This design was run with modified .lib files in place of the original ASAP7 PDK's. Gate delays, capacitances and power were changed (see the excerpt below), so these are not the results of the original ASAP7. The PDK's .lef, .gds and wire RC files are unchanged.

[config.mk]
export PLATFORM = asap7
export DESIGN_NAME = unidade_controle
export DESIGN_NICKNAME = d
export VERILOG_FILES = /design/src/rtl/unidade_controle.sv
export SDC_FILE = /design/constraint.sdc
export NUM_CORES = 1
export LEC_CHECK = 0
export ABC_AREA = 1
export BUFFER_PORTS_ARGS = -buffer_cell BUFx2_ASAP7_75t_R
export CORE_MARGIN = 1
export CORE_UTILIZATION = 30
export CORNER = TC
export DETAILED_ROUTE_END_ITERATION = 10
export GPL_TIMING_DRIVEN = 1
export PLACE_DENSITY = 0.59
export SLEW_MARGIN = 20
export SYNTH_ARGS = -nofsm -noshare
export SYNTH_HDL_FRONTEND = slang
export SYNTH_SLANG_ARGS = --single-unit
export TC_NLDM_LIB_FILES = /design/modified/asap7sc7p5t_AO_RVT_TT_nldm_211120.lib /design/modified/asap7sc7p5t_INVBUF_RVT_TT_nldm_220122.lib /design/modified/asap7sc7p5t_OA_RVT_TT_nldm_211120.lib /design/modified/asap7sc7p5t_SIMPLE_RVT_TT_nldm_211120.lib /design/modified/asap7sc7p5t_SEQ_RVT_TT_nldm_220123.lib
[constraint.sdc]
# times in ps, capacitances in fF
create_clock -name Clock -period 200 [get_ports Clock]
set_clock_uncertainty 5 [all_clocks]
set_input_delay 0 -clock Clock [delete_from_list [all_inputs] [get_ports Clock]]
set_output_delay 0 -clock Clock [all_outputs]
set_load 2 [all_outputs]
[src/rtl/unidade_controle.sv]
// Multicycle control FSM for the 10-bit datapath: sequences T0..T3 strobes.
// Optional mvnz opcode (1000) enabled by defining MVNZ_EN.
module unidade_controle #(
  parameter int DIN_WAIT = 0
) (
  input  logic       Clock,
  input  logic       Reset,
  input  logic       Run,
  input  logic [9:0] InstIR,
  input  logic       GNZ,
  output logic       IRIn,
  output logic [7:0] RIn,
  output logic [7:0] ROut,
  output logic       AIn,
  output logic       GIn,
  output logic       GOut,
  output logic       DinOut,
  output logic [2:0] AluOp,
  output logic       Done,
  output logic [1:0] Tstep
);

  if (DIN_WAIT < 0 || DIN_WAIT > 3) begin : g_bad_wait
    $error("DIN_WAIT must be in 0..3");
  end

  typedef enum logic [1:0] {
    T0 = 2'b00,
    T1 = 2'b01,
    T2 = 2'b10,
    T3 = 2'b11
  } step_t;

  localparam logic [1:0] WMAX = DIN_WAIT[1:0];

  step_t      state, nstate;
  logic [1:0] wcnt, wcnt_n;
  logic [3:0] op;
  logic [7:0] rxh, ryh;
  logic       is_alu;

  assign op     = InstIR[9:6];
  assign rxh    = 8'b1 << InstIR[5:3];
  assign ryh    = 8'b1 << InstIR[2:0];
  assign is_alu = (op >= 4'd2) && (op <= 4'd7);
  assign Tstep  = state;

`ifndef MVNZ_EN
  logic unused_gnz;
  assign unused_gnz = GNZ;
`endif

  always_ff @(posedge Clock or posedge Reset) begin
    if (Reset) begin
      state <= T0;
      wcnt  <= 2'd0;
    end else begin
      state <= nstate;
      wcnt  <= wcnt_n;
    end
  end

  always_comb begin
    nstate = state;
    wcnt_n = wcnt;
    IRIn   = 1'b0;
    RIn    = 8'd0;
    ROut   = 8'd0;
    AIn    = 1'b0;
    GIn    = 1'b0;
    GOut   = 1'b0;
    DinOut = 1'b0;
    AluOp  = 3'b000;
    Done   = 1'b0;
    unique case (state)
      T0: begin
        IRIn = Run;
        if (Run) nstate = T1;
      end
      T1: begin
        if (op == 4'b0000) begin
          ROut = ryh;
          RIn  = rxh;
          Done = 1'b1;
        end else if (op == 4'b0001) begin
          // Hold in T1 until the Din source has had DIN_WAIT extra cycles
          if (wcnt < WMAX) begin
            wcnt_n = wcnt + 2'd1;
          end else begin
            DinOut = 1'b1;
            RIn    = rxh;
            Done   = 1'b1;
            wcnt_n = 2'd0;
          end
        end else if (is_alu) begin
          ROut   = rxh;
          AIn    = 1'b1;
          nstate = T2;
`ifdef MVNZ_EN
        end else if (op == 4'b1000) begin
          if (GNZ) begin
            ROut = ryh;
            RIn  = rxh;
          end
          Done = 1'b1;
`endif
        end else begin
          Done = 1'b1;
        end
      end
      T2: begin
        ROut   = ryh;
        GIn    = 1'b1;
        AluOp  = op[2:0] - 3'd2;
        nstate = T3;
      end
      T3: begin
        GOut = 1'b1;
        RIn  = rxh;
        Done = 1'b1;
      end
      default: nstate = T0;
    endcase
    if (Done) nstate = T0;
  end

endmodule

[asap7_excerpts/config.mk]
# From asap7/config.mk (excerpt)
# A value set with ?= is a default, which the design's own settings replace.
export DONT_USE_CELLS          = *x1p*_ASAP7* *xp*_ASAP7*
export DONT_USE_CELLS          += SDF* ICG*
export PLACE_DENSITY ?= 0.60
export MIN_ROUTING_LAYER       ?= M2
export MIN_CLK_ROUTING_LAYER   ?= M4
export MAX_ROUTING_LAYER       ?= M7
[asap7_excerpts/tech.lef]
# From asap7/lef/asap7_tech_1x_201209.lef (excerpt)
LAYER M1
  TYPE ROUTING ;
  DIRECTION VERTICAL ;
  PITCH 0.036 ;
  WIDTH 0.018 ;
END M1
LAYER M2
  TYPE ROUTING ;
  DIRECTION HORIZONTAL ;
  WIDTH 0.018 ;
  PITCH 0.045 0.036 ;
END M2
LAYER M3
  TYPE ROUTING ;
  DIRECTION VERTICAL ;
  PITCH 0.036 ;
  WIDTH 0.018 ;
END M3
LAYER M4
  TYPE ROUTING ;
  DIRECTION HORIZONTAL ;
  PITCH 0.048 ;
  WIDTH 0.024 ;
END M4
LAYER M5
  TYPE ROUTING ;
  DIRECTION VERTICAL ;
  PITCH 0.048 ;
  WIDTH 0.024 ;
END M5
LAYER M6
  TYPE ROUTING ;
  DIRECTION HORIZONTAL ;
  PITCH 0.064 ;
  WIDTH 0.032 ;
END M6
LAYER M7
  TYPE ROUTING ;
  DIRECTION VERTICAL ;
  PITCH 0.064 ;
  WIDTH 0.032 ;
  TYPE ROUTING ;
  DIRECTION VERTICAL ;
END M7
# From asap7/lef/asap7sc7p5t_28_R_1x_220121a.lef (excerpt)
SITE asap7sc7p5t
  CLASS CORE ;
  SIZE 0.054 BY 0.270 ;
END asap7sc7p5t
[asap7_excerpts/setRC.tcl]
# From asap7/setRC.tcl (excerpt)
# kohm/um and fF/um, for estimates until the routed wires are extracted.
set_layer_rc -layer M2 -resistance 4.62311E-02 -capacitance 1.84542E-01
set_layer_rc -layer M3 -resistance 3.63251E-02 -capacitance 1.53955E-01
set_layer_rc -layer M4 -resistance 2.03083E-02 -capacitance 1.89434E-01
set_layer_rc -layer M5 -resistance 1.93005E-02 -capacitance 1.71593E-01
set_layer_rc -layer M6 -resistance 1.18619E-02 -capacitance 1.76146E-01
set_layer_rc -layer M7 -resistance 1.25311E-02 -capacitance 1.47030E-01
set_wire_rc -signal -resistance 3.23151E-02 -capacitance 1.73323E-01
set_wire_rc -clock -resistance 5.13971E-02 -capacitance 1.44549E-01
[asap7_excerpts/modified/cells.lib]
/* modified .lib (not the original values) */
/* Excerpt of the modified library that the flow read. Cells: for some kinds of gate, the type with
   the most total area after synthesis of run 1. Some cells of the worst setup path after synthesis
   of run 1 are included. Some of that path's arcs have their delay table, with only the index
   points near the path's slews and loads. The other tables are samples, cut to their first index
   points. All files have the units and conditions of the first. Everything else is left out. */
/* /design/modified/asap7sc7p5t_AO_RVT_TT_nldm_211120.lib (modified) */
library (asap7sc7p5t_AO_RVT_TT_nldm_211120) {
  delay_model : table_lookup;
  capacitive_load_unit (1,ff);
  leakage_power_unit : "1pW";
  time_unit : "1ps";
  voltage_unit : "1V";
  nom_voltage : 0.7;
  lu_table_template (delay_template_7x7_x1) {
    variable_1 : input_net_transition;
    variable_2 : total_output_net_capacitance;
  }
  cell (AO21x1_ASAP7_75t_R) {
    area : 0.08748;
    leakage_power () {
      value : 160.16;
    }
    pin (Y) {
      direction : output;
      function : "(A1 * A2) + (B)";
      max_capacitance : 46.08;
      timing () {
        related_pin : "A1";
        timing_sense : positive_unate;
        timing_type : combinational;
        cell_rise (delay_template_7x7_x1) {
          index_1 ("5, 10, 20");
          index_2 ("0.72, 1.44, 2.88");
          values ( \
            "16.8285, 20.1315, 26.1334", \
            "17.9467, 21.2481, 27.2445", \
            "20.0007, 23.3056, 29.3142" \
          );
        }
      }
    }
    pin (A1) {
      direction : input;
      capacitance : 0.533784;
      rise_capacitance : 0.533784;
      fall_capacitance : 0.52558;
    }
    pin (A2) {
      direction : input;
      capacitance : 0.547219;
      rise_capacitance : 0.547219;
      fall_capacitance : 0.546826;
    }
    pin (B) {
      direction : input;
      capacitance : 0.547908;
      rise_capacitance : 0.54193;
      fall_capacitance : 0.547908;
    }
  }
}
/* /design/modified/asap7sc7p5t_INVBUF_RVT_TT_nldm_220122.lib (modified) */
library (asap7sc7p5t_INVBUF_RVT_TT_nldm_211120) {
  lu_table_template (delay_template_7x7_x1) {
    variable_1 : input_net_transition;
    variable_2 : total_output_net_capacitance;
  }
  cell (BUFx12f_ASAP7_75t_R) {
    area : 0.26244;
    leakage_power () {
      value : 1145.96;
    }
    pin (Y) {
      direction : output;
      function : "A";
      max_capacitance : 368.64;
      timing () {
        related_pin : "A";
        timing_sense : positive_unate;
        timing_type : combinational;
        cell_rise (delay_template_7x7_x1) {
          index_1 ("5, 10, 20");
          index_2 ("5.76, 11.52");
          values ( \
            "15.1862, 17.7752", \
            "16.961, 19.547", \
            "20.194, 22.7676" \
          );
        }
      }
    }
    pin (A) {
      direction : input;
      capacitance : 2.4366;
      rise_capacitance : 2.4366;
      fall_capacitance : 2.43507;
    }
  }
  cell (INVx1_ASAP7_75t_R) {
    area : 0.04374;
    leakage_power () {
      value : 124.316;
    }
    pin (Y) {
      direction : output;
      function : "!A";
      max_capacitance : 46.08;
    }
    pin (A) {
      direction : input;
      capacitance : 0.650924;
      rise_capacitance : 0.650924;
      fall_capacitance : 0.650629;
    }
  }
  cell (INVx5_ASAP7_75t_R) {
    area : 0.10206;
    pin (Y) {
      direction : output;
      function : "!A";
      max_capacitance : 184.32;
      timing () {
        related_pin : "A";
        timing_sense : negative_unate;
        timing_type : combinational;
        cell_rise (delay_template_7x7_x1) {
          index_1 ("40, 80");
          index_2 ("5.76, 11.52");
          values ( \
            "15.284, 20.9748", \
            "20.7439, 28.662" \
          );
        }
      }
    }
    pin (A) {
      direction : input;
      capacitance : 3.05286;
      rise_capacitance : 3.0523;
      fall_capacitance : 3.05286;
    }
  }
}
/* /design/modified/asap7sc7p5t_OA_RVT_TT_nldm_211120.lib (modified) */
library (asap7sc7p5t_OA_RVT_TT_nldm_211120) {
  lu_table_template (delay_template_7x7_x1) {
    variable_1 : input_net_transition;
    variable_2 : total_output_net_capacitance;
  }
  power_lut_template (power_template_7x7_x1) {
    variable_1 : input_transition_time;
    variable_2 : total_output_net_capacitance;
  }
  cell (OAI21x1_ASAP7_75t_R) {
    area : 0.11664;
    leakage_power () {
      value : 224.136;
    }
    pin (Y) {
      direction : output;
      function : "(!A1 * !A2) + (!B)";
      max_capacitance : 46.08;
      timing () {
        related_pin : "A1";
        timing_sense : negative_unate;
        timing_type : combinational;
        cell_rise (delay_template_7x7_x1) {
          index_1 ("5, 10, 20");
          index_2 ("0.72, 1.44");
          values ( \
            "10.3316, 13.1814", \
            "11.8486, 14.727", \
            "14.9952, 18.023" \
          );
        }
      }
      internal_power () {
        related_pin : "B";
        when : "(!A1 * A2)";
        rise_power (power_template_7x7_x1) {
          index_1 ("5, 10");
          index_2 ("0.72, 1.44");
          values ( \
            "0.268613, 0.271498", \
            "0.260788, 0.266014" \
          );
        }
      }
    }
    pin (A1) {
      direction : input;
      capacitance : 1.20139;
      rise_capacitance : 1.20139;
      fall_capacitance : 1.18481;
    }
    pin (A2) {
      direction : input;
      capacitance : 1.0287;
      rise_capacitance : 1.0287;
      fall_capacitance : 1.02862;
    }
    pin (B) {
      direction : input;
      capacitance : 1.35075;
      rise_capacitance : 1.34843;
      fall_capacitance : 1.35075;
    }
  }
}
/* /design/modified/asap7sc7p5t_SIMPLE_RVT_TT_nldm_211120.lib (modified) */
library (asap7sc7p5t_SIMPLE_RVT_TT_nldm_211120) {
  lu_table_template (delay_template_7x7_x1) {
    variable_1 : input_net_transition;
    variable_2 : total_output_net_capacitance;
  }
  power_lut_template (power_template_7x7_x1) {
    variable_1 : input_transition_time;
    variable_2 : total_output_net_capacitance;
  }
  cell (AND3x1_ASAP7_75t_R) {
    area : 0.08748;
    leakage_power () {
      value : 128.973;
    }
    pin (Y) {
      direction : output;
      function : "(A * B * C)";
      max_capacitance : 46.08;
    }
    pin (A) {
      direction : input;
      capacitance : 0.60155;
      rise_capacitance : 0.600884;
      fall_capacitance : 0.60155;
    }
    pin (B) {
      direction : input;
      capacitance : 0.564075;
      rise_capacitance : 0.564075;
      fall_capacitance : 0.551923;
    }
    pin (C) {
      direction : input;
      capacitance : 0.563336;
      rise_capacitance : 0.563336;
      fall_capacitance : 0.550063;
    }
  }
  cell (AND3x2_ASAP7_75t_R) {
    area : 0.10206;
    pin (Y) {
      direction : output;
      function : "(A * B * C)";
      max_capacitance : 92.16;
      timing () {
        related_pin : "B";
        timing_sense : positive_unate;
        timing_type : combinational;
        cell_rise (delay_template_7x7_x1) {
          index_1 ("20, 40");
          index_2 ("1.44, 2.88, 5.76");
          values ( \
            "34.8326, 39.509, 47.2961", \
            "39.7214, 44.4193, 52.2102" \
          );
        }
      }
    }
    pin (A) {
      direction : input;
      capacitance : 0.602267;
      rise_capacitance : 0.600949;
      fall_capacitance : 0.602267;
    }
    pin (B) {
      direction : input;
      capacitance : 0.561821;
      rise_capacitance : 0.561821;
      fall_capacitance : 0.550156;
    }
    pin (C) {
      direction : input;
      capacitance : 0.595796;
      rise_capacitance : 0.595796;
      fall_capacitance : 0.583303;
    }
  }
  cell (NAND2x1_ASAP7_75t_R) {
    area : 0.08748;
    leakage_power () {
      value : 208.017;
    }
    pin (Y) {
      direction : output;
      function : "(!A) + (!B)";
      max_capacitance : 46.08;
      timing () {
        related_pin : "A";
        timing_sense : negative_unate;
        timing_type : combinational;
        cell_rise (delay_template_7x7_x1) {
          index_1 ("5, 10, 20");
          index_2 ("0.72, 1.44");
          values ( \
            "9.44316, 12.1406", \
            "11.0042, 13.7901", \
            "14.3331, 17.0666" \
          );
        }
      }
      internal_power () {
        related_pin : "B";
        rise_power (power_template_7x7_x1) {
          index_1 ("5, 10, 20");
          index_2 ("0.72, 1.44, 2.88");
          values ( \
            "0.102764, 0.106852, 0.110163", \
            "0.0987215, 0.101924, 0.105629", \
            "0.0947221, 0.0971591, 0.100851" \
          );
        }
      }
    }
    pin (A) {
      direction : input;
      capacitance : 1.37635;
      rise_capacitance : 1.37635;
      fall_capacitance : 1.32602;
    }
    pin (B) {
      direction : input;
      capacitance : 1.37656;
      rise_capacitance : 1.37449;
      fall_capacitance : 1.37656;
    }
  }
  cell (NOR2x2_ASAP7_75t_R) {
    area : 0.1458;
    leakage_power () {
      value : 246.189;
    }
    pin (Y) {
      direction : output;
      function : "(!A * !B)";
      max_capacitance : 92.16;
      timing () {
        related_pin : "B";
        timing_sense : negative_unate;
        timing_type : combinational;
        cell_fall (delay_template_7x7_x1) {
          index_1 ("20, 40");
          index_2 ("11.52, 23.04, 46.08");
          values ( \
            "20.6067, 33.7438, 59.9333", \
            "25.6253, 38.7038, 64.8502" \
          );
        }
      }
      internal_power () {
        related_pin : "B";
        rise_power (power_template_7x7_x1) {
          index_1 ("5, 10, 20");
          index_2 ("1.44, 2.88");
          values ( \
            "0.24389, 0.247129", \
            "0.23808, 0.243802", \
            "0.23169, 0.236096" \
          );
        }
      }
    }
    pin (A) {
      direction : input;
      capacitance : 2.56795;
      rise_capacitance : 2.47731;
      fall_capacitance : 2.56795;
    }
    pin (B) {
      direction : input;
      capacitance : 2.7276;
      rise_capacitance : 2.7276;
      fall_capacitance : 2.71788;
    }
  }
  cell (OR3x1_ASAP7_75t_R) {
    area : 0.08748;
    leakage_power () {
      value : 144.228;
    }
    pin (Y) {
      direction : output;
      function : "(A) + (B) + (C)";
      max_capacitance : 46.08;
      timing () {
        related_pin : "A";
        timing_sense : positive_unate;
        timing_type : combinational;
        cell_rise (delay_template_7x7_x1) {
          index_1 ("5, 10, 20");
          index_2 ("0.72, 1.44, 2.88");
          values ( \
            "10.6438, 13.092, 17.7446", \
            "11.9843, 14.4279, 19.0878", \
            "14.2843, 16.7338, 21.3989" \
          );
        }
      }
    }
    pin (A) {
      direction : input;
      capacitance : 0.561934;
      rise_capacitance : 0.561934;
      fall_capacitance : 0.559941;
    }
    pin (B) {
      direction : input;
      capacitance : 0.525409;
      rise_capacitance : 0.514656;
      fall_capacitance : 0.525409;
    }
    pin (C) {
      direction : input;
      capacitance : 0.525681;
      rise_capacitance : 0.513924;
      fall_capacitance : 0.525681;
    }
  }
  cell (TIEHIx1_ASAP7_75t_R) {
    area : 0.04374;
    leakage_power () {
      value : 1.0522;
    }
    pin (H) {
      direction : output;
      function : "1";
    }
  }
}
/* /design/modified/asap7sc7p5t_SEQ_RVT_TT_nldm_220123.lib (modified) */
library (asap7sc7p5t_SEQ_RVT_TT_nldm_220123) {
  lu_table_template (delay_template_7x7) {
    variable_1 : input_net_transition;
    variable_2 : total_output_net_capacitance;
  }
  cell (DFFASRHQNx1_ASAP7_75t_R) {
    area : 0.37908;
    leakage_power () {
      value : 369.35;
    }
    pin (QN) {
      direction : output;
      function : "IQN";
      max_capacitance : 46.08;
      timing () {
        related_pin : "CLK";
        timing_sense : non_unate;
        timing_type : rising_edge;
        cell_fall (delay_template_7x7) {
          index_1 ("5, 10, 20");
          index_2 ("5.76, 11.52");
          values ( \
            "56.4517, 71.582", \
            "57.6621, 72.7958", \
            "60.0164, 75.1513" \
          );
        }
      }
    }
    pin (CLK) {
      direction : input;
      capacitance : 0.661946;
      rise_capacitance : 0.661946;
      fall_capacitance : 0.659367;
    }
    pin (D) {
      direction : input;
      capacitance : 0.803201;
      rise_capacitance : 0.803201;
      fall_capacitance : 0.79902;
    }
    pin (RESETN) {
      direction : input;
      capacitance : 1.0579;
      rise_capacitance : 1.0579;
      fall_capacitance : 1.05437;
    }
    pin (SETN) {
      direction : input;
      capacitance : 1.54361;
      rise_capacitance : 1.54045;
      fall_capacitance : 1.54361;
    }
    ff (IQN,IQNN) {
      clear : "!SETN";
      clocked_on : "CLK";
      next_state : "!D";
      preset : "!RESETN";
    }
  }
}
The following results are with the modified .lib, not the original.
=== Cells and area after synthesis of run 1, for the excerpt's cell types ===
{| class="wikitable"
|+ Cells by type
! library cell !! count !! area (µm²)
|-
| NOR2x2 || 11 || 1.604
|-
| OAI21x1 || 9 || 1.050
|-
| NAND2x1 || 11 || 0.962
|-
| INVx1 || 19 || 0.831
|-
| DFFASRHQNx1 || 2 || 0.758
|-
| AND3x1 || 5 || 0.437
|-
| OR3x1 || 5 || 0.437
|-
| AO21x1 || 3 || 0.262
|-
| BUFx12f || 1 || 0.262
|-
| AND3x2 || 1 || 0.102
|-
| INVx5 || 1 || 0.102
|-
| TIEHIx1 || 1 || 0.044
|-
| types not in the excerpt (7) || 28 || 2.639
|-
| all cells || 97 || 9.492
|}

=== Worst setup path after synthesis of run 1, arc by arc ===
Ideal clock, no wire load.

* Path type: flip-flop to output port
* Clock arrival at the launching flip-flop: 0.0 ps

{| class="wikitable"
|+ Arc by arc
! library cell !! timing arc !! edge in and out !! slew at the input (ps) !! fanout !! load capacitance (fF) !! cell delay (ps) !! output arrival (ps)
|-
| DFFASRHQNx1 || CLK to QN || rise to fall || 0.0 || 5 || 6.03 || 55.9 || 55.9
|-
| INVx5 || A to Y || fall to rise || 40.7 || 5 || 8.67 || 18.3 || 74.2
|-
| AND3x2 || B to Y || rise to rise || 21.0 || 1 || 2.73 || 39.3 || 113.5
|-
| NOR2x2 || B to Y || rise to fall || 22.5 || 8 || 21.74 || 32.9 || 146.4
|-
| NOR2x2 || B to Y || fall to rise || 56.4 || 1 || 2.00 || 13.8 || 160.1
|}

* Arrival: 160.1 ps
* Data required time: 195.0 ps
* Setup slack: 34.9 ps

The following results are with the modified .lib, not the original.
==> results of run 1 <==
where the power goes:
part	internal, µW	total, µW	switching (µW)
logic	73.6	203	129
clock network	12.7	20.4	7.65
registers	10.2	18.7	8.47
routing by layer:
| layer | vias to the layer above | global-route usage | share of wire |
|---|---|---|---|
| M4 | 12 | 0.02615 | 0.12 |
| M1 | 392 | - | - |
| M6 | 0 | 0 | 0 |
| M7 | - | 0 | 0 |
| M5 | 0 | 0.02453 | 0.039 |
| M3 | 57 | 0.08900 | 0.43 |
| M2 | 455 | 0.1165 | 0.40 |
worst reg2reg max path: stages, from the launching register on:
cell         delay [ps]
DFFASRHQNx1          49
INVx5                13
NAND2x2              23
NOR2x1               25
AO21x1               29
cells by family (layout without fill, tap and decap cells):
group           after synthesis  after routing
buf+inv                      26             75
other cells                   1              2
flops                         2              2
simple gates                 55             56
compound gates               13             13
repair_timing:
item / CTS / global route
setup buffers: 7 / 0
gates resized for setup: 8 / 22
endpoints found under the hold margin: 3 / 0
setup endpoints to repair: 15 / 17
pin swaps: 1 / 2
cloned: 1 / 0
hold buffers: 3 / 0
layout by cell type (no fill, tap or decap):
master	Yosys	routed
INVx2	2	2
BUFx6f	0	11
AND3x1	5	5
TIEHIx1	1	2
NAND2x1	11	11
BUFx3	0	10
DFFASRHQNx1	2	2
INVx5	1	1
BUFx2	3	31
AO21x1	3	3
NOR3x1	3	3
NOR2x1	14	13
BUFx12f	1	1
OR3x1	5	5
NAND2x2	1	1
INVx1	19	19
OAI21x1	9	9
OA21x2	1	1
NOR2x2	11	13
AND2x2	4	4
AND3x4	0	1
area by class of cell:
type                            count  area share
Sequential cell                     2     0.04883
Inverter                           22     0.06761
Clock buffer                        3     0.01408
Tap cell                           40     0.07512
Multi-Input combinational cell     69      0.4808
Tie cell                            2    0.005634
Timing Repair Buffer               50      0.3080
through the flow:
stage                       util  instance area, µm²  TNS, ps  total power (µW)  hold WS, ps
final                     0.5170               15.53   -8.942             241.6        1.863
after global routing      0.5170               15.53   -114.0             252.3        1.594
after CTS                 0.4879               14.65   -31.04             228.1        1.645
after detailed placement  0.4379               13.15        0             172.9        3.583
after global placement    0.4379               13.15        0             171.6        3.551
after floorplan                -               9.535        0             140.7       -13.68
path summary, 6_finish.rpt:
check,end
worst max-delay path,ROut[3]
worst min-delay path,Tstep[0]
worst max register to register,Tstep[1]
worst min register to register,Tstep[1]
max in group asynchronous,Tstep[1]
min in group Clock,Tstep[0]
==> results_dict.tcl, run 1 <==
set metrics [dict create \
    synth_area_leaders "NOR2x2 (17%), NOR2x1 (13%), OAI21x1 (11%)" \
    crit_arrival_ps 199 \
    endpoint_kind "output port" \
    crit_fanout 5 \
    vias 916 \
    cts_max_level 1 \
    numCtsBuffers 3 \
    ys_warn_count 1 \
    syn_area_um2 9.492 \
    synth_comb_area_leader "simple AND/OR/NAND/NOR gates" \
    p_leak_uw 0.02433 \
    dieArea_um2 58.13 \
    dp.cells 174 \
    ios 41 \
    hpwl_um 186.2 \
    firstDrtPassIters 2 \
    fin_ws_ps -3.712 \
    cts_tree "done" \
    required_ps 195 \
    post-route-min-period_ps 203.7 \
    drtIter0Drc 1 \
    core-area_um2 30.03 \
    multi_input_area_um2 7.465 \
    cts.sinks 2 \
    hold_viol_final 0 \
    violations "setup timing" \
    insertion_delay_ps 34 \
    max_freq_mhz 4909 \
    synthArstFlopShare 1.000 \
    syn_to_final_growth_pct 63.59 \
    grt_pass1_wl_um 399 \
    hold_path.class "input port to async pin" \
    chipHeight_um 7.624 \
    wl_m3_um 101 \
    synth_xor_area_frac 0 \
    power.density_nw_per_um2 15560 \
    cp_slowest_cell "DFFASRHQNx1" \
    worst_pin_slew_ps 64.32 \
    cap_viol_max_count 0 \
    wl_um 233 \
    clkTransAtPathRegs_ps 8 \
    synth_top_area_share 0.1690 \
    io_buffers 39 \
    cp_top_family "simple AND/OR/NAND/NOR gates" \
    critPathKind "flip-flop to output port" \
    avgSynthCellArea_um2 0.09786 \
    wl_m4_um 28 \
    wl_m2_um 93 \
    largest_reg_flops 2 \
    synth_seq_cells 2 \
    clk_path_buf_depth 2 \
    regArea_um2 0.7582 \
    synth_flop_cell "DFFASRHQNx1" \
    grt_pass1_vias 953 \
    slowest_delay_ps 49 \
    synth_compound_area_frac 0.1490 \
    track_usage 0.05174 \
    path_cells "INVx5, NAND2x2, NOR2x1, NAND2x1, OAI21x1, BUFx2" \
    ir_drop_uv 9360 \
    status "finished, violations left" \
    critPathBufInv 2 \
    fill_cells 189 \
    rsz0062_at_grt "true" \
    antennaDiodeCount 0 \
    ant_nets 0 \
    finalNetCount 164 \
    wl_per_cell_um 1.239 \
    rows 20 \
    grt_overflow 0 \
    slew_headroom 0.7990 \
    synth.yosys.seq_area_share 0.07988 \
    grt_max_degree 8 \
    yosys.area_share.simple 0.6052 \
    initial_core_util 0.3160 \
    final-setup-viol-count 6 \
    drc_errors 0 \
    gp_congestion 0.4971 \
    critPathLaunchType "flip-flop" \
    reg2reg_from "Tstep[0]" \
    synth_commonest_cells "INVx1 (19), NOR2x1 (14), NAND2x1 (11), NOR2x2 (11), OAI21x1 (9)" \
    cts-root-buf "BUFx2" \
    crit_start "Tstep[0]" \
    synth_fa_ha_area_frac 0 \
    r2r_slack_ps 50 \
    final_layout_size_suffix_gt1_frac 0.5135 \
    yosysMostFrequentCell "INVx1" \
    synthCells 97 \
    synth_top_area_cell "NOR2x2" \
    ff2ff_path_depth 4 \
    synth.distinct_cells 19 \
    fin_cells 188 \
    die_x_um 7.624 \
    vias_per_cell 4.872 \
    slew_violations 0 \
    pre_cts_ws_ps 11.50 \
    period_share 1.019 \
    path_depth 6 \
]
Note: power is estimated with default switching activity, not from simulation.
==> run 2, diff against run 1 <==
BUFFER_PORTS_ARGS = default   (was -buffer_cell BUFx2_ASAP7_75t_R)
DONT_BUFFER_PORTS = 1   (was default)
PLACE_DENSITY = 0.47   (was 0.59)
The following results are with the modified .lib, not the original.
==> run 2 against run 1 <==
Against the previous run: the run now ends clean; flip-flop and latch count stayed put; total power is 16% lower; global-route usage is 0.79 points lower; sequential share of layout area is 1.3 points higher; non-clock buffer count is 33 lower; cell area is 21% lower; die area stayed put.
==> results_dict.tcl, run 2 (same netlist as run 1, synthesis figures left out) <==
set metrics [dict create \
    r2r-end "Tstep[0]" \
    path_cells "INVx5, NAND2x2, NOR2x2, NAND2x1, OAI21x1" \
    slew_headroom 0.7949 \
    die_x_um 7.624 \
    p_int_uw 73.99 \
    crit_start "Tstep[0]" \
    slowest_delay_ps 49 \
    dieArea_um2 58.13 \
    antennaDiodeCount 0 \
    firstDrtPassIters 2 \
    multi_input_area_um2 7.407 \
    cts_max_level 1 \
    p_leak_uw 0.01545 \
    required_ps 195 \
    min_path_cells 3 \
    rsz0062_at_grt "false" \
    finalNetCount 131 \
    fill_cells 189 \
    tns_ps 0 \
    cts_tree "done" \
    crit_arrival_ps 187 \
    chipHeight_um 7.624 \
    grt_max_degree 10 \
    grt_overflow 0 \
    grt_pass1_wl_um 327 \
    power.share.clock 0.099 \
    ir_drop_uv 7992 \
    wl_um 215 \
    critPathBufInv 1 \
    gp_congestion 0.5086 \
    critPathLaunchType "flip-flop" \
    regArea_um2 0.7582 \
    track_usage 0.04384 \
    final_common_cell "INVx1" \
    min_from "Run" \
    endpoint_kind "output port" \
    r2r_slack_ps 37 \
    p_total_uw 202.2 \
    insertion_delay_ps 33 \
    core-area_um2 30.03 \
    cap_viol_max_count 0 \
    switchingPower_uw 128.2 \
    cts.sinks 2 \
    numCtsBuffers 3 \
    vias_per_cell 5.039 \
    cp_slowest_cell "DFFASRHQNx1" \
    initial_core_util 0.3160 \
    largest_reg_flops 2 \
    final_layout_size_suffix_gt1_frac 0.3652 \
    final_util 0.4063 \
    ff2ff_path_depth 4 \
    period_share 0.9589 \
    reg2reg_from "Tstep[1]" \
    wl_per_cell_um 1.387 \
    syn_to_final_growth_pct 28.57 \
    rows 20 \
    post-route-min-period_ps 191.8 \
    vias 781 \
    drtIter0Drc 6 \
    final_cell_mix "INVx1 (19), NOR2x1 (14), NOR2x2 (12)" \
    switching_share 0.6340 \
    clk_path_buf_depth 2 \
    final-setup-viol-count 0 \
    power.density_nw_per_um2 16570 \
    drc_errors 0 \
    crit_fanout 6 \
    worst_pin_slew_ps 65.64 \
    status "completed" \
    hold_viol_final 0 \
    critPathKind "flip-flop to output port" \
    slew_violations 0 \
    hpwl_um 182.3 \
    cts-root-buf "BUFx2" \
    cp_top_family "simple AND/OR/NAND/NOR gates" \
    hold_path.class "input port to flip-flop" \
    grt_pass1_vias 766 \
    max_freq_mhz 5214 \
    ant_nets 0 \
    clkTransAtPathRegs_ps 8 \
    pwr-share-seq 0.098 \
    io_buffers 0 \
    hold_path_end "Tstep[0]" \
    pwr-share-comb 0.803 \
    ios 41 \
]
-- run 2: changes by cell type in the layout (fill, tap and decap cells not counted), sizes merged --
cell / before / now
BUF: 53 / 20
-- run 2: what timing repair did --
item / CTS / global route
hold endpoints to repair: 3 / 0
setup buffers: 3 / 8
hold buffers: 6 / 0
pin swaps: 0 / 2
gates resized for setup: 0 / 2
gates cloned: 0 / 1
endpoints found under the setup margin: 15 / 15
-- run 2: worst max-delay path by stage --
stage	slack, ps	endpoint	depth (start not counted)
detailed placement	26	ROut[4]	5
CTS	1	ROut[3]	4
floorplan	35	RIn[0]	4
finish	8	ROut[4]	5
global placement	28	RIn[3]	4
global route	0.5	ROut[7]	5
-- run 2: per-layer routing --
metal  vias to the layer above  routed length [µm]  track usage  share of wire
M7                           -                   0            0              0
M6                           0                   0            0              0
M5                           0                   9      0.01371          0.042
M4                          17                  32      0.03322           0.15
M3                          52                 100      0.08846           0.47
M2                         386                  72      0.07965           0.33
M1                         326                   -            -              -
-- run 2: worst min-delay path: cells and delay by family --
kind / cells / cell delay, ps
AOI/OAI and AO/OA: 1 / 18
buffers and inverters: 2 / 33
-- run 2: area by class of cell --
cell class | count | area share
Tie cell | 2 | 0.007168
Clock buffer | 3 | 0.01792
Timing Repair Buffer | 17 | 0.1243
Multi-Input combinational cell | 69 | 0.6069
Tap cell | 40 | 0.09558
Sequential cell | 2 | 0.06213
Inverter | 22 | 0.08602
-- run 2: per-stage QoR --
stage	hold slack (ps)	setup slack, ps	cells	instance area [µm²]
3_5_place_dp	-13.18	26.26	134	10.22
2_1_floorplan	-13.68	34.87	98	9.535
3_3_place_gp	-13.55	27.54	134	10.22
6_report	4.603	8.215	155	12.20
5_1_grt	3.834	0.5109	155	12.20
4_1_cts	4.943	1.480	146	11.14
-- run 2: power groups by stage --
| stage | clock network [µW] | registers (µW) | logic, µW |
|---|---|---|---|
| 4_1_cts | 19.7 | 19.6 | 132 |
| 5_1_grt | 21.6 | 20.2 | 169 |
| 3_3_place_gp | 0 | 25.4 | 111 |
| 3_5_place_dp | 0 | 25.5 | 112 |
| 6_report | 20.1 | 19.8 | 162 |
| 2_1_floorplan | 0 | 19.6 | 121 |
==> run 3, diff against run 2 <==
ABC_CLOCK_PERIOD_IN_PS = 230   (was default)
clock period = 230 ps   (was 200 ps; I/O delays follow)
The following results are with the modified .lib, not the original.
==> run 3 against run 2 <==
Against the previous run: non-clock buffer count is 11 lower; first-iteration DRC count is 83% lower; critical path depth is 1 lower; combinational power is 39% lower; worst setup slack better by 13 ps; sequential share of layout area is 0.76 points higher; flip-flop and latch count stayed put; final cell count is 7.7% lower; critical path type unchanged; highest routed layer unchanged.
==> results_dict.tcl, run 3 (same netlist as run 1, synthesis figures left out) <==
set metrics [dict create \
    grt_overflow 0 \
    hold_path.class "input port to flip-flop" \
    clkTransAtPathRegs_ps 9 \
    wl_m3_um 90 \
    grt_pass1_vias 743 \
    die_x_um 7.624 \
    cap_viol_max_count 0 \
    final_layout_size_suffix_gt1_frac 0.2913 \
    largest_reg_flops 2 \
    gp_congestion 0.5084 \
    wl_per_cell_um 1.399 \
    wl_m2_um 67 \
    r2r_slack_ps 60 \
    timing.hold.ws_ps 4.846 \
    cts_max_level 1 \
    vias_per_cell 5.028 \
    critPathKind "flip-flop to output port" \
    final_cell_mix "INVx1 (19), NOR2x1 (14), NOR2x2 (11), NAND2x1 (11)" \
    drc_errors 0 \
    hpwl_um 182.5 \
    critPathLaunchType "flip-flop" \
    track_usage 0.04384 \
    dieArea_um2 58.13 \
    insertion_delay_ps 33 \
    chipHeight_um 7.624 \
    crit_fanout 8 \
    hold_viol_final 0 \
    ant_nets 0 \
    final-setup-viol-count 0 \
    period_share 0.9082 \
    ir_drop_uv 6991 \
    grt_max_degree 10 \
    dp.cells 134 \
    worst_pin_slew_ps 77.78 \
    cts-root-buf "BUFx2" \
    top_layer_used "M5" \
    grt_pass1_wl_um 328 \
    wl_um 200 \
    rsz0062_at_grt "false" \
    cts.sinks 2 \
    p_leak_uw 0.01249 \
    required_ps 225 \
    cts_setup_buffers 0 \
    post-route-min-period_ps 208.9 \
    fin_cells 143 \
    fill_cells 180 \
    endpoint_kind "output port" \
    antennaDiodeCount 0 \
    io_buffers 0 \
    initial_core_util 0.3160 \
    finalNetCount 119 \
    slew_violations 0 \
    core-area_um2 30.03 \
    final_common_cell "INVx1" \
    p_total_uw 138.9 \
    cts_tree "done" \
    status "completed" \
    syn_to_final_growth_pct 14.59 \
    tns_ps 0 \
    slew_headroom 0.7569 \
    wl_m4_um 32 \
    crit_arrival_ps 204 \
    rows 20 \
    ios 41 \
    vias 719 \
    clk_path_buf_depth 2 \
    power.density_nw_per_um2 12770 \
    drtIter0Drc 1 \
    numCtsBuffers 3 \
    firstDrtPassIters 2 \
    max_freq_mhz 4787 \
]
-- run 3: per-layer routing --
| metal | GRT usage | up-vias |
|---|---|---|
| M3 | 0.08414 | 50 |
| M5 | 0.01443 | 0 |
| M2 | 0.08470 | 349 |
| M7 | 0 | - |
| M6 | 0 | 0 |
| M1 | - | 301 |
| M4 | 0.03251 | 19 |
-- run 3: critical path, cell delays in order (launching register included) --
cell and delay, ps:
DFFASRHQNx1 59, INVx5 19, AND3x2 40, NOR2x2 31
NOR2x2 16
-- run 3: cell type report --
| type | instances | area, µm² | share of cell area |
|---|---|---|---|
| multi-input cells | 68 | 7.159 | 0.6582 |
| clock buffers | 3 | 0.2187 | 0.02011 |
| inverters | 22 | 1.050 | 0.09651 |
| repair buffers | 6 | 0.4374 | 0.04021 |
| tie cells | 2 | 0.08748 | 0.008043 |
| well taps | 40 | 1.166 | 0.1072 |
| flip-flops and latches | 2 | 0.7582 | 0.06970 |
-- run 3: where the power goes --
part	switching [µW]	internal [µW]
clock	6.53	11.1
combinational	80.8	18.5
sequential	13.1	8.88
total	100	38.4
-- run 3: path summary, 6_finish.rpt --
kind / cells after the start / from / end
setup / recovery: 4 / Tstep[0] / RIn[2]
hold / removal: 3 / Run / Tstep[0]
setup reg to reg: 4 / Tstep[0] / Tstep[1]
hold reg to reg: 1 / Tstep[0] / Tstep[1]
max in group asynchronous: 5 / Reset / Tstep[1]
min in group asynchronous: 5 / Reset / Tstep[0]
-- run 3: timing repair --
item                      4_1_cts  5_1_grt
hold endpoints to repair        3        0
gates resized for setup         0        0
hold buffers                    6        0
-- run 3: metrics by stage --
| step | area (µm²) | worst slack, ps | util |
|---|---|---|---|
| after floorplan | 9.535 | 64.87 | - |
| after global placement | 10.22 | 57.53 | 0.3403 |
| after detailed placement | 10.22 | 56.35 | 0.3403 |
| after CTS | 10.88 | 21.65 | 0.3621 |
| after global routing | 10.88 | 10.73 | 0.3621 |
| final | 10.88 | 21.10 | 0.3621 |
